<file path="src/rtl/sram_arb_pkg.sv">
// Shared widths, FSM encoding and request record for the two-master SRAM arbiter.
package sram_arb_pkg;

  localparam int ADDR_W  = 4;
  localparam int DATA_W  = 8;
  localparam int NUM_REQ = 2;
  localparam int IDX_W   = (NUM_REQ > 1) ? $clog2(NUM_REQ) : 1;

  typedef enum logic [1:0] {
    ST_IDLE   = 2'd0,
    ST_ACCESS = 2'd1,
    ST_RDWAIT = 2'd2,
    ST_CLEAR  = 2'd3
  } arb_state_e;

  typedef struct packed {
    logic              we;
    logic [ADDR_W-1:0] add;
    logic [DATA_W-1:0] wdata;
  } arb_req_t;

  function automatic logic [IDX_W-1:0] oh2idx(input logic [NUM_REQ-1:0] oh);
    logic [IDX_W-1:0] idx;
    idx = '0;
    for (int i = 0; i < NUM_REQ; i++)
      if (oh[i]) idx = IDX_W'(i);
    return idx;
  endfunction

endpackage

</file>
<file path="src/rtl/sram_arbiter_if.sv">
// Master request/response bus, clear handshake and SRAM port of the arbiter.
interface sram_arbiter_if;
  import sram_arb_pkg::*;

  logic              m0_req,    m1_req;
  logic              m0_we,     m1_we;
  logic [ADDR_W-1:0] m0_add,    m1_add;
  logic [DATA_W-1:0] m0_wdata,  m1_wdata;
  logic              m0_gnt,    m1_gnt;
  logic              m0_rvalid, m1_rvalid;
  logic [DATA_W-1:0] m0_rdata,  m1_rdata;
  logic              clr_req,   clr_done;
  logic              sram_cs, sram_rd, sram_wr, sram_res;
  logic [ADDR_W-1:0] sram_add;
  logic [DATA_W-1:0] sram_datain;
  logic [DATA_W-1:0] sram_datao;

  modport master (
    output m0_req, m1_req, m0_we, m1_we, m0_add, m1_add, m0_wdata, m1_wdata,
    output clr_req, sram_datao,
    input  m0_gnt, m1_gnt, m0_rvalid, m1_rvalid, m0_rdata, m1_rdata, clr_done,
    input  sram_cs, sram_rd, sram_wr, sram_res, sram_add, sram_datain
  );

  modport slave (
    input  m0_req, m1_req, m0_we, m1_we, m0_add, m1_add, m0_wdata, m1_wdata,
    input  clr_req, sram_datao,
    output m0_gnt, m1_gnt, m0_rvalid, m1_rvalid, m0_rdata, m1_rdata, clr_done,
    output sram_cs, sram_rd, sram_wr, sram_res, sram_add, sram_datain
  );

endinterface

</file>
<file path="src/rtl/sram_rr_arb.sv">
// Round-robin select: the requester just after the last winner has top priority.
module sram_rr_arb
  import sram_arb_pkg::*;
(
  input  logic [NUM_REQ-1:0] req_i,
  input  logic [IDX_W-1:0]   last_i,
  output logic [NUM_REQ-1:0] gnt_o
);

  logic [IDX_W-1:0] idx;

  // Walk from lowest to highest priority so the highest-priority hit wins.
  always_comb begin
    gnt_o = '0;
    idx   = '0;
    for (int k = NUM_REQ; k >= 1; k--) begin
      idx = IDX_W'((int'(last_i) + k) % NUM_REQ);
      if (req_i[idx]) begin
        gnt_o      = '0;
        gnt_o[idx] = 1'b1;
      end
    end
  end

endmodule

</file>
<file path="src/rtl/sram_arbiter.sv">
// Two-master arbiter for a 16x8 synchronous SRAM with a one-cycle whole-array clear.
module sram_arbiter
  import sram_arb_pkg::*;
(
  input  logic         clk,
  input  logic         res,
  sram_arbiter_if.slave bus
);

  localparam logic [1:0] IDLE   = ST_IDLE;
  localparam logic [1:0] ACCESS = ST_ACCESS;
  localparam logic [1:0] RDWAIT = ST_RDWAIT;
  localparam logic [1:0] CLEAR  = ST_CLEAR;

  logic [NUM_REQ-1:0] req_v;
  arb_req_t [NUM_REQ-1:0] mreq;
  logic [NUM_REQ-1:0] rr_gnt;
  logic [IDX_W-1:0]   win_idx;

  logic [1:0]       state_q, state_d;
  logic [IDX_W-1:0] last_q, last_d;
  logic [IDX_W-1:0] win_q, win_d;
  logic [NUM_REQ-1:0] gnt_q, gnt_d;
  logic [NUM_REQ-1:0] rvalid_q, rvalid_d;
  logic [NUM_REQ-1:0][DATA_W-1:0] rdata_q, rdata_d;
  logic clr_done_q, clr_done_d;
  logic cs_q, cs_d, rd_q, rd_d, wr_q, wr_d, sres_q, sres_d;
  logic [ADDR_W-1:0] add_q, add_d;
  logic [DATA_W-1:0] din_q, din_d;

  assign req_v   = {bus.m1_req, bus.m0_req};
  assign mreq[0] = {bus.m0_we, bus.m0_add, bus.m0_wdata};
  assign mreq[1] = {bus.m1_we, bus.m1_add, bus.m1_wdata};

  sram_rr_arb u_rr (
    .req_i  (req_v),
    .last_i (last_q),
    .gnt_o  (rr_gnt)
  );

  assign win_idx = oh2idx(rr_gnt);

  // Every strobe defaults low, so each one is a single-cycle pulse.
  always_comb begin
    state_d    = state_q;
    last_d     = last_q;
    win_d      = win_q;
    gnt_d      = '0;
    rvalid_d   = '0;
    rdata_d    = rdata_q;
    clr_done_d = 1'b0;
    cs_d       = 1'b0;
    rd_d       = 1'b0;
    wr_d       = 1'b0;
    sres_d     = 1'b0;
    add_d      = '0;
    din_d      = '0;
    case (state_q)
      IDLE: begin
        if (bus.clr_req) begin
          state_d    = CLEAR;
          cs_d       = 1'b1;
          sres_d     = 1'b1;
          clr_done_d = 1'b1;
        end else if (|req_v) begin
          state_d = ACCESS;
          win_d   = win_idx;
          last_d  = win_idx;
          gnt_d   = rr_gnt;
          cs_d    = 1'b1;
          add_d   = mreq[win_idx].add;
          din_d   = mreq[win_idx].wdata;
          wr_d    = mreq[win_idx].we;
          rd_d    = ~mreq[win_idx].we;
        end
      end
      ACCESS: state_d = rd_q ? RDWAIT : IDLE;
      RDWAIT: begin
        // SRAM output register holds the word addressed during ACCESS.
        rdata_d[win_q]  = bus.sram_datao;
        rvalid_d[win_q] = 1'b1;
        state_d         = IDLE;
      end
      CLEAR:   state_d = IDLE;
      default: state_d = IDLE;
    endcase
  end

  always_ff @(posedge clk) begin
    if (res) begin
      state_q    <= IDLE;
      last_q     <= IDX_W'(NUM_REQ - 1);
      win_q      <= '0;
      gnt_q      <= '0;
      rvalid_q   <= '0;
      rdata_q    <= '0;
      clr_done_q <= 1'b0;
      cs_q       <= 1'b0;
      rd_q       <= 1'b0;
      wr_q       <= 1'b0;
      sres_q     <= 1'b0;
      add_q      <= '0;
      din_q      <= '0;
    end else begin
      state_q    <= state_d;
      last_q     <= last_d;
      win_q      <= win_d;
      gnt_q      <= gnt_d;
      rvalid_q   <= rvalid_d;
      rdata_q    <= rdata_d;
      clr_done_q <= clr_done_d;
      cs_q       <= cs_d;
      rd_q       <= rd_d;
      wr_q       <= wr_d;
      sres_q     <= sres_d;
      add_q      <= add_d;
      din_q      <= din_d;
    end
  end

  assign bus.m0_gnt      = gnt_q[0];
  assign bus.m1_gnt      = gnt_q[1];
  assign bus.m0_rvalid   = rvalid_q[0];
  assign bus.m1_rvalid   = rvalid_q[1];
  assign bus.m0_rdata    = rdata_q[0];
  assign bus.m1_rdata    = rdata_q[1];
  assign bus.clr_done    = clr_done_q;
  assign bus.sram_cs     = cs_q;
  assign bus.sram_rd     = rd_q;
  assign bus.sram_wr     = wr_q;
  assign bus.sram_res    = sres_q;
  assign bus.sram_add    = add_q;
  assign bus.sram_datain = din_q;

endmodule

</file>
<file path="src/flat_wrapper.sv">
// flat-port wrapper written by rule: the top's interface ports become plain ports
module sram_arbiter_flat import sram_arb_pkg::*;
  (clk, res, bus_m0_req, bus_m1_req, bus_m0_we, bus_m1_we, bus_m0_add, bus_m1_add, bus_m0_wdata, bus_m1_wdata, bus_clr_req, bus_sram_datao, bus_m0_gnt, bus_m1_gnt, bus_m0_rvalid, bus_m1_rvalid, bus_m0_rdata, bus_m1_rdata, bus_clr_done, bus_sram_cs, bus_sram_rd, bus_sram_wr, bus_sram_res, bus_sram_add, bus_sram_datain);
  sram_arbiter_if bus_i ();
  input  logic clk;
  input  logic res;
  input wire logic [$bits(bus_i.m0_req)-1:0] bus_m0_req;
  input wire logic [$bits(bus_i.m1_req)-1:0] bus_m1_req;
  input wire logic [$bits(bus_i.m0_we)-1:0] bus_m0_we;
  input wire logic [$bits(bus_i.m1_we)-1:0] bus_m1_we;
  input wire logic [$bits(bus_i.m0_add)-1:0] bus_m0_add;
  input wire logic [$bits(bus_i.m1_add)-1:0] bus_m1_add;
  input wire logic [$bits(bus_i.m0_wdata)-1:0] bus_m0_wdata;
  input wire logic [$bits(bus_i.m1_wdata)-1:0] bus_m1_wdata;
  input wire logic [$bits(bus_i.clr_req)-1:0] bus_clr_req;
  input wire logic [$bits(bus_i.sram_datao)-1:0] bus_sram_datao;
  output wire logic [$bits(bus_i.m0_gnt)-1:0] bus_m0_gnt;
  output wire logic [$bits(bus_i.m1_gnt)-1:0] bus_m1_gnt;
  output wire logic [$bits(bus_i.m0_rvalid)-1:0] bus_m0_rvalid;
  output wire logic [$bits(bus_i.m1_rvalid)-1:0] bus_m1_rvalid;
  output wire logic [$bits(bus_i.m0_rdata)-1:0] bus_m0_rdata;
  output wire logic [$bits(bus_i.m1_rdata)-1:0] bus_m1_rdata;
  output wire logic [$bits(bus_i.clr_done)-1:0] bus_clr_done;
  output wire logic [$bits(bus_i.sram_cs)-1:0] bus_sram_cs;
  output wire logic [$bits(bus_i.sram_rd)-1:0] bus_sram_rd;
  output wire logic [$bits(bus_i.sram_wr)-1:0] bus_sram_wr;
  output wire logic [$bits(bus_i.sram_res)-1:0] bus_sram_res;
  output wire logic [$bits(bus_i.sram_add)-1:0] bus_sram_add;
  output wire logic [$bits(bus_i.sram_datain)-1:0] bus_sram_datain;
  assign bus_i.m0_req = bus_m0_req;
  assign bus_i.m1_req = bus_m1_req;
  assign bus_i.m0_we = bus_m0_we;
  assign bus_i.m1_we = bus_m1_we;
  assign bus_i.m0_add = bus_m0_add;
  assign bus_i.m1_add = bus_m1_add;
  assign bus_i.m0_wdata = bus_m0_wdata;
  assign bus_i.m1_wdata = bus_m1_wdata;
  assign bus_i.clr_req = bus_clr_req;
  assign bus_i.sram_datao = bus_sram_datao;
  assign bus_m0_gnt = bus_i.m0_gnt;
  assign bus_m1_gnt = bus_i.m1_gnt;
  assign bus_m0_rvalid = bus_i.m0_rvalid;
  assign bus_m1_rvalid = bus_i.m1_rvalid;
  assign bus_m0_rdata = bus_i.m0_rdata;
  assign bus_m1_rdata = bus_i.m1_rdata;
  assign bus_clr_done = bus_i.clr_done;
  assign bus_sram_cs = bus_i.sram_cs;
  assign bus_sram_rd = bus_i.sram_rd;
  assign bus_sram_wr = bus_i.sram_wr;
  assign bus_sram_res = bus_i.sram_res;
  assign bus_sram_add = bus_i.sram_add;
  assign bus_sram_datain = bus_i.sram_datain;
  sram_arbiter u_core (.clk(clk), .res(res), .bus(bus_i));
endmodule
</file>
<file path="config.mk">
export PLATFORM = asap7
export DESIGN_NAME = sram_arbiter_flat
export DESIGN_NICKNAME = d
export VERILOG_FILES = /design/src/rtl/sram_arb_pkg.sv /design/src/rtl/sram_arbiter_if.sv /design/src/rtl/sram_rr_arb.sv /design/src/rtl/sram_arbiter.sv /design/src/flat_wrapper.sv
export SDC_FILE = /design/constraint.sdc
export NUM_CORES = 1
export LEC_CHECK = 0
export ABC_AREA = 0
export BUFFER_PORTS_ARGS = -buffer_cell BUFx2_ASAP7_75t_R
export CAP_MARGIN = 20
export CORE_ASPECT_RATIO = 0.5
export CORE_MARGIN = 1.2
export CORE_UTILIZATION = 49
export CORNER = TC
export DETAILED_ROUTE_END_ITERATION = 8
export PLACE_DENSITY = 0.8
export SETUP_SLACK_MARGIN = 40.0
export SYNTH_ARGS = -nofsm -noshare
export SYNTH_HDL_FRONTEND = slang
export SYNTH_SLANG_ARGS = --single-unit
</file>
<file path="constraint.sdc">
# times in ps, capacitances in fF
create_clock -name clk -period 300 [get_ports clk]
set_input_delay 15 -clock clk [delete_from_list [all_inputs] [get_ports clk]]
set_output_delay 15 -clock clk [all_outputs]
set_load 2 [all_outputs]
</file>
==> results of run 1 <==
[report_power, final]
| part | total, mW | leakage (nW) | switching (mW) | internal, mW |
|---|---|---|---|---|
| clock network | 0.0869 | 0.793 | 0.0514 | 0.0355 |
| registers | 0.171 | 8.85 | 0.00448 | 0.166 |
| logic | 0.0586 | 22.8 | 0.0245 | 0.0341 |
| total | 0.316 | 32.4 | 0.0804 | 0.236 |
[through the flow]
| step | cell area (um2) | instances | hold slack (ps) | worst slack, ps | util |
|---|---|---|---|---|---|
| after floorplan | 24.49 | 188 | 12.17 | 86.23 | - |
| after global placement | 29.70 | 288 | 35.61 | 59.26 | 0.6512 |
| after detailed placement | 29.70 | 288 | 35.58 | 52.69 | 0.6512 |
| after CTS | 33.33 | 336 | 1.044 | 53.21 | 0.7308 |
| after global routing | 33.48 | 338 | 0.5478 | 40.67 | 0.7340 |
| final | 33.48 | 338 | 4.829 | 52.15 | 0.7340 |
[worst paths after layout]
| path | startpoint | endpoint | slack (ps) |
|---|---|---|---|
| setup / recovery | u_core.state_q[0] | u_core.bus.m1_rdata[7] | 52 |
| setup reg to reg | u_core.state_q[0] | u_core.bus.m1_rdata[7] | 52 |
| hold reg to reg | u_core.state_q[1] | u_core.state_q[1] | 76 |
| hold / removal | bus_sram_datao[6] | u_core.bus.m1_rdata[6] | 5 |
[state kept, by name, summed over array words and instances, names as in the netlist, 2 cells and up]
register                count
u_core.bus.m0_rdata         8
u_core.state_q              2
u_core.bus.sram_datain      8
u_core.rvalid_q             2
u_core.gnt_q                2
u_core.bus.m1_rdata         8
u_core.bus.sram_add         4
[worst reg2reg max path: cells and delay by family, from the launching register on]
family                 cells  stage delay [ps]
buffers and inverters      1               17
flip-flops                 1               81
AND/OR/NAND/NOR            2              109
AO/OA/AOI/OAI              1               30
[synthesized netlist by cell type]
| master | n | area [um2] |
|---|---|---|
| INVx3 | 1 | 0.07290 |
| OAI21x1 | 1 | 0.1166 |
| BUFx6f | 3 | 0.4374 |
| OR4x2 | 1 | 0.1166 |
| NAND2x1 | 16 | 1.400 |
| AND2x2 | 26 | 2.274 |
| AND2x4 | 1 | 0.1458 |
| OA21x2 | 13 | 1.327 |
| INVx1 | 42 | 1.837 |
| BUFx12f | 2 | 0.5249 |
| BUFx2 | 4 | 0.2916 |
| AND5x2 | 1 | 0.2916 |
| AND4x2 | 3 | 0.3499 |
| AND3x1 | 3 | 0.2624 |
| OR3x1 | 3 | 0.2624 |
| NOR2x1 | 4 | 0.3499 |
| OA211x2 | 17 | 1.983 |
| DFFHQNx1 | 40 | 11.66 |
| AND3x4 | 1 | 0.2041 |
| BUFx3 | 1 | 0.08748 |
| OR2x2 | 2 | 0.1750 |
| AO21x1 | 2 | 0.1750 |
| NOR2x2 | 1 | 0.1458 |
[cells by family (layout without fill, tap and decap cells)]
| group | after synthesis | in the layout |
|---|---|---|
| compound gates | 33 | 33 |
| simple gates | 62 | 62 |
| buf+inv | 53 | 169 |
| flops | 40 | 40 |
[per-layer routing]
metal	part of all wire	routed length [um]	up-vias	track usage
M2	0.34	167	893	0.1176
M1	-	-	808	-
M6	0	0	0	0
M7	0	0	-	0
M3	0.47	232	112	0.1477
M5	0.089	44	0	0.04450
M4	0.097	48	53	0.03863
[layout by cell type (no fill, tap or decap)]
cell type,n
AND2x2,26
AND2x4,1
AND3x1,3
AND3x4,1
AND4x2,3
AND5x2,1
AO21x1,2
BUFx10,1
BUFx2,123
BUFx3,1
DFFHQNx1,40
INVx1,42
INVx3,2
NAND2x1,16
NOR2x1,4
NOR2x2,1
OA211x2,17
OA21x2,13
OAI21x1,1
OR2x2,2
OR3x1,3
OR4x2,1
[final cells by class]
cell class	instances	area (um2)
multi-input combinational	95	9.579
timing repair buffer	118	8.617
fill	243	12.13
clock buffer	7	0.6415
inverter	43	1.910
sequential	40	11.66
tap	34	0.9914
clock inverter	1	0.07290
[timing repair]
item	CTS	global route
endpoints found under the hold margin	35	2
gates resized for setup	0	0
hold buffers	40	2
setup buffers	0	0
==> impl_metrics.csv, run 1 <==
group,metric,value,unit
route,drc,0,
logic_synthesis,syn-num-nets,227,
timing,fin_tns_setup,0,ps
pwr,power_density,9452,nW/um2
clock_network,cts-root-buf,"BUFx2",
setup_path,crit_path_top_delay_cell,"DFFHQNx1",
timing,slew_headroom,0.5572,
timing,period_share,0.8262,
route,route.detailed.vias_per_inst,5.521,
logic_synthesis,ys_types,23,
logic_synthesis,netlist_area,24.49,um2
clock_network,worstSkewPairLatency,54,ps
clock_network,cts_sinks,40,
global_route,grt_pass1_wl,811,um
place,io_buffers,75,
route,vias,1866,
route,drt_iter0_drc,26,
pwr,leakage,32.44,nW
timing,finalSetupViolCount,0,
logic_synthesis,synth_comb_area_leader,"simple AND/OR/NAND/NOR gates",
timing,final-max-slew-violation-count,0,
logic_synthesis,synth-adder-area-share,0,
pwr,vdd_drop_max,4.092,mV
finish,synthToLayoutAreaGrowth,36.67,%
setup_path,crit_family,"simple AND/OR/NAND/NOR gates",
setup_path,worstSetupStartpointType,"flip-flop",
die,die_y,7.399,um
clock_network,cts.clk_slew.worst_paths,38,ps
setup_path,cp_max_fo,17,
setup_path,r2r_cells,4,
timing,period_minus_slack,247.9,ps
route,wl,493,um
die,ios,76,
pwr,power,0.3164,mW
timing,fmax,4035,MHz
setup_path,cp_cell_sequence,"INVx3 > OR3x1 > NAND2x1 > OA211x2",
die,start_util,0.5371,
setup_path,crit_type,"reg -> reg",
setup_path,cp.required,342,ps
place,dp_hpwl,361.2,um
die,num_rows,17,
logic_synthesis,synth-compound-area-share,0.1470,
clock_network,h-tree-depth,2,
setup_path,crit_path_max_incr_delay,81,ps
global_route,grt_usage,0.07043,
clock_network,cts-buffers-inserted,5,
logic_synthesis,yosys.area_share.simple,0.2440,
global_route,overflow,0,
timing,rsz0062_at_grt,"no",
run_status,status,"finished clean",
logic_synthesis,synth_area_per_cell,0.1303,um2
setup_path,cp_num_cells,4,
place,gp_congestion,0.5592,
route,ant_nets,0,
timing,hold_viol,0,
logic_synthesis,synth-xor-area-share,0,
logic_synthesis,synth-seq-cells,40,
clock_network,cts_buffer_depth,2,
timing,clock_skew,5.772,ps
die,core_area,45.61,um2
logic_synthesis,ys_warn_count,1,
route,dr.pass1.iters,4,
setup_path,worstPathArrival,290,ps
logic_synthesis,seq_area_frac_synth,0.4762,
global_route,grt_max_degree,23,
min_path,holdCritPathClass,"in -> reg",
global_route,grt_pass1_vias,1999,
setup_path,worst-path-buf-inv,1,
timing,worst_pin_slew,141.7,ps
die,die_w,12.40,um
route,wl_per_cell,1.459,um
setup_path,endpoint_kind,"flip-flop",
clock_network,cts_tree,"done",
logic_synthesis,synth_cells,188,
die,die_area,91.73,um2
finish,antenna_cells,0,
finish,drive_above_1_share,0.6349,
min_path,worstHoldPathCells,3,
job,cap_violations,0,
finish,fin_nets,342,
No activity file was read; power rests on OpenSTA's default activity.
==> inputs of run 2 (changes only) <==
- clock period: 300 -> 250 ps (I/O delays scaled with it)
==> run 2 against run 1 <==
  * Cell area up 1.4%
  * Total power is 19% higher
  * Sequential cell count unchanged
  * First-iteration DRC count grew 38%
  * Non-clock buffer count is 3 higher
  * Setup slack worse by 1.2 ps
  * Via count up 2.4%
  * Critical path type unchanged
  * Highest routed layer unchanged
==> impl_metrics.csv, run 2 (synthesized netlist as in run 1, its figures left out) <==
group,metric,value,unit
global_route,overflow,0,
timing,clock_skew,4.986,ps
setup_path,worstPathArrival,239,ps
min_path,worstHoldPathCells,3,
run_status,status,"finished clean",
die,core_area,45.61,um2
clock_network,cts_tree,"done",
finish,num-fill-cells,226,
timing,rsz0062_at_grt,"no",
route,vias,1910,
route,wl,513,um
route,wl_per_cell,1.509,um
timing,final-max-slew-violation-count,0,
setup_path,r2r_end,"u_core.bus.m1_rdata[6]",
pwr,vdd_drop_max,4.204,mV
finish,final_common_cell,"BUFx2",
clock_network,cts_buffer_depth,2,
setup_path,cp.required,290,ps
place,dp_hpwl,366.5,um
global_route,grt.busiest_layer,"M3",
finish,antenna_cells,0,
finish,post-route-cell-area,33.94,um2
global_route,grt_pass1_vias,1997,
clock_network,h-tree-depth,2,
route,route.detailed.vias_per_inst,5.618,
place,dpl_cell_area,29.99,um2
global_route,use_m3,0.1491,
min_path,holdCritPathClass,"in -> reg",
global_route,use_m2,0.1286,
setup_path,worstReg2RegStart,"u_core.state_q[1]",
setup_path,r2r_cells,4,
route,dr.pass1.iters,2,
route,drc,0,
place,gp_congestion,0.5320,
timing,period_minus_slack,199.1,ps
clock_network,cts.clk_slew.worst_paths,35,ps
timing,slew_headroom,0.6910,
die,start_util,0.5371,
timing,hold_viol,0,
clock_network,worstSkewPairLatency,52,ps
setup_path,crit_type,"reg -> reg",
finish,synthToLayoutAreaGrowth,38.57,%
clock_network,cts_sinks,40,
setup_path,rrSetupSlack,51,ps
pwr,leakage,32.96,nW
finish,drive_above_1_share,0.6503,
route,drt_iter0_drc,36,
clock_network,cts-buffers-inserted,5,
global_route,grt_max_degree,23,
job,cap_violations,0,
clock_network,cts-root-buf,"BUFx2",
die,num_rows,17,
setup_path,worstSetupStartpointType,"flip-flop",
place,io_buffers,75,
setup_path,endpoint_kind,"flip-flop",
global_route,grt_pass1_wl,831,um
timing,worst_pin_slew,98.87,ps
die,ios,76,
timing,fmax,5024,MHz
timing,finalSetupViolCount,0,
die,die_w,12.40,um
min_path,hp-start,"bus_sram_datao[7]",
global_route,grt_use_m4,0.04126,
finish,fin_nets,345,
min_path,whs_endpoint,"u_core.bus.m0_rdata[7]",
pwr,power_density,11120,nW/um2
die,die_area,91.73,um2
timing,period_share,0.7963,
route,ant_nets,0,
finish,final_cell_mix,"122 x BUFx2, 42 x INVx1, 38 x DFFHQNx1, 26 x AND2x2, 17 x OA211x2",
setup_path,cp_max_fo,17,
timing,fin_tns_setup,0,ps
global_route,grt_usage,0.07239,
die,die_y,7.399,um
## run 2: cell count changes in the layout (fill, tap and decap cells not counted)
cell	before	now
BUFx3	1	3
BUFx6f	0	2
DFFHQNx1	40	38
DFFHQNx2	0	2
NAND2x1	16	14
NAND2x2	0	2
BUFx2	123	122
INVx3	2	1
## run 2: worst max-delay path by stage
| stage | start | to | slack (ps) |
|---|---|---|---|
| floorplan | u_core.state_q[0] | u_core.bus.m1_rdata[6] | 38 |
| global placement | u_core.state_q[0] | u_core.bus.m0_rdata[1] | 38 |
| detailed placement | u_core.state_q[0] | u_core.bus.m0_rdata[0] | 31 |
| CTS | u_core.state_q[1] | u_core.bus.m0_rdata[0] | 40 |
| global route | u_core.last_q | u_core.bus.sram_datain[3] | 40 |
| finish | u_core.state_q[1] | u_core.bus.m1_rdata[6] | 51 |
## run 2: through the flow
stage	power (mW)	instances	setup slack, ps	hold WS, ps	util
6_report	0.3776	340	50.94	4.482	0.7442
5_1_grt	0.3901	340	40.43	1.648	0.7442
4_1_cts	0.3776	338	40.34	2.888	0.7382
3_5_place_dp	0.2749	290	30.98	33.54	0.6576
3_3_place_gp	0.2739	290	38.01	33.34	0.6576
2_1_floorplan	0.2559	188	37.90	9.688	-
## run 2: layout make-up
cell class	count	area [um2]	area share
Tap cell	34	0.9914	0.02921
Clock buffer	7	0.6415	0.01890
Inverter	43	1.910	0.05627
Timing Repair Buffer	121	9.010	0.2655
Multi-Input combinational cell	95	9.696	0.2857
Sequential cell	40	11.69	0.3445
## run 2: layer usage
| metal | wire [um] | part of all wire |
|---|---|---|
| M2 | 168 | 0.33 |
| M3 | 242 | 0.47 |
| M4 | 61 | 0.12 |
| M5 | 41 | 0.080 |
| M6 | 0 | 0 |
| M7 | 0 | 0 |
## run 2: power by group
part / switching (mW) / internal (mW)
sequential: 0.00520 / 0.200
combinational: 0.0308 / 0.0432
clock: 0.0573 / 0.0411
total: 0.0933 / 0.284
## run 2: timing repair
action | in CTS | in global routing
hold buffers | 40 | 1
endpoints found under the setup margin | 16 | 16
resized for setup | 2 | 6
endpoints found under the hold margin | 35 | 1
setup buffers | 1 | 1
## run 2: critical path, stage by stage (launching register included)
cell,delay (ps)
DFFHQNx2,80
OR3x1,38
BUFx6f,28
NAND2x2,13
OA211x2,28
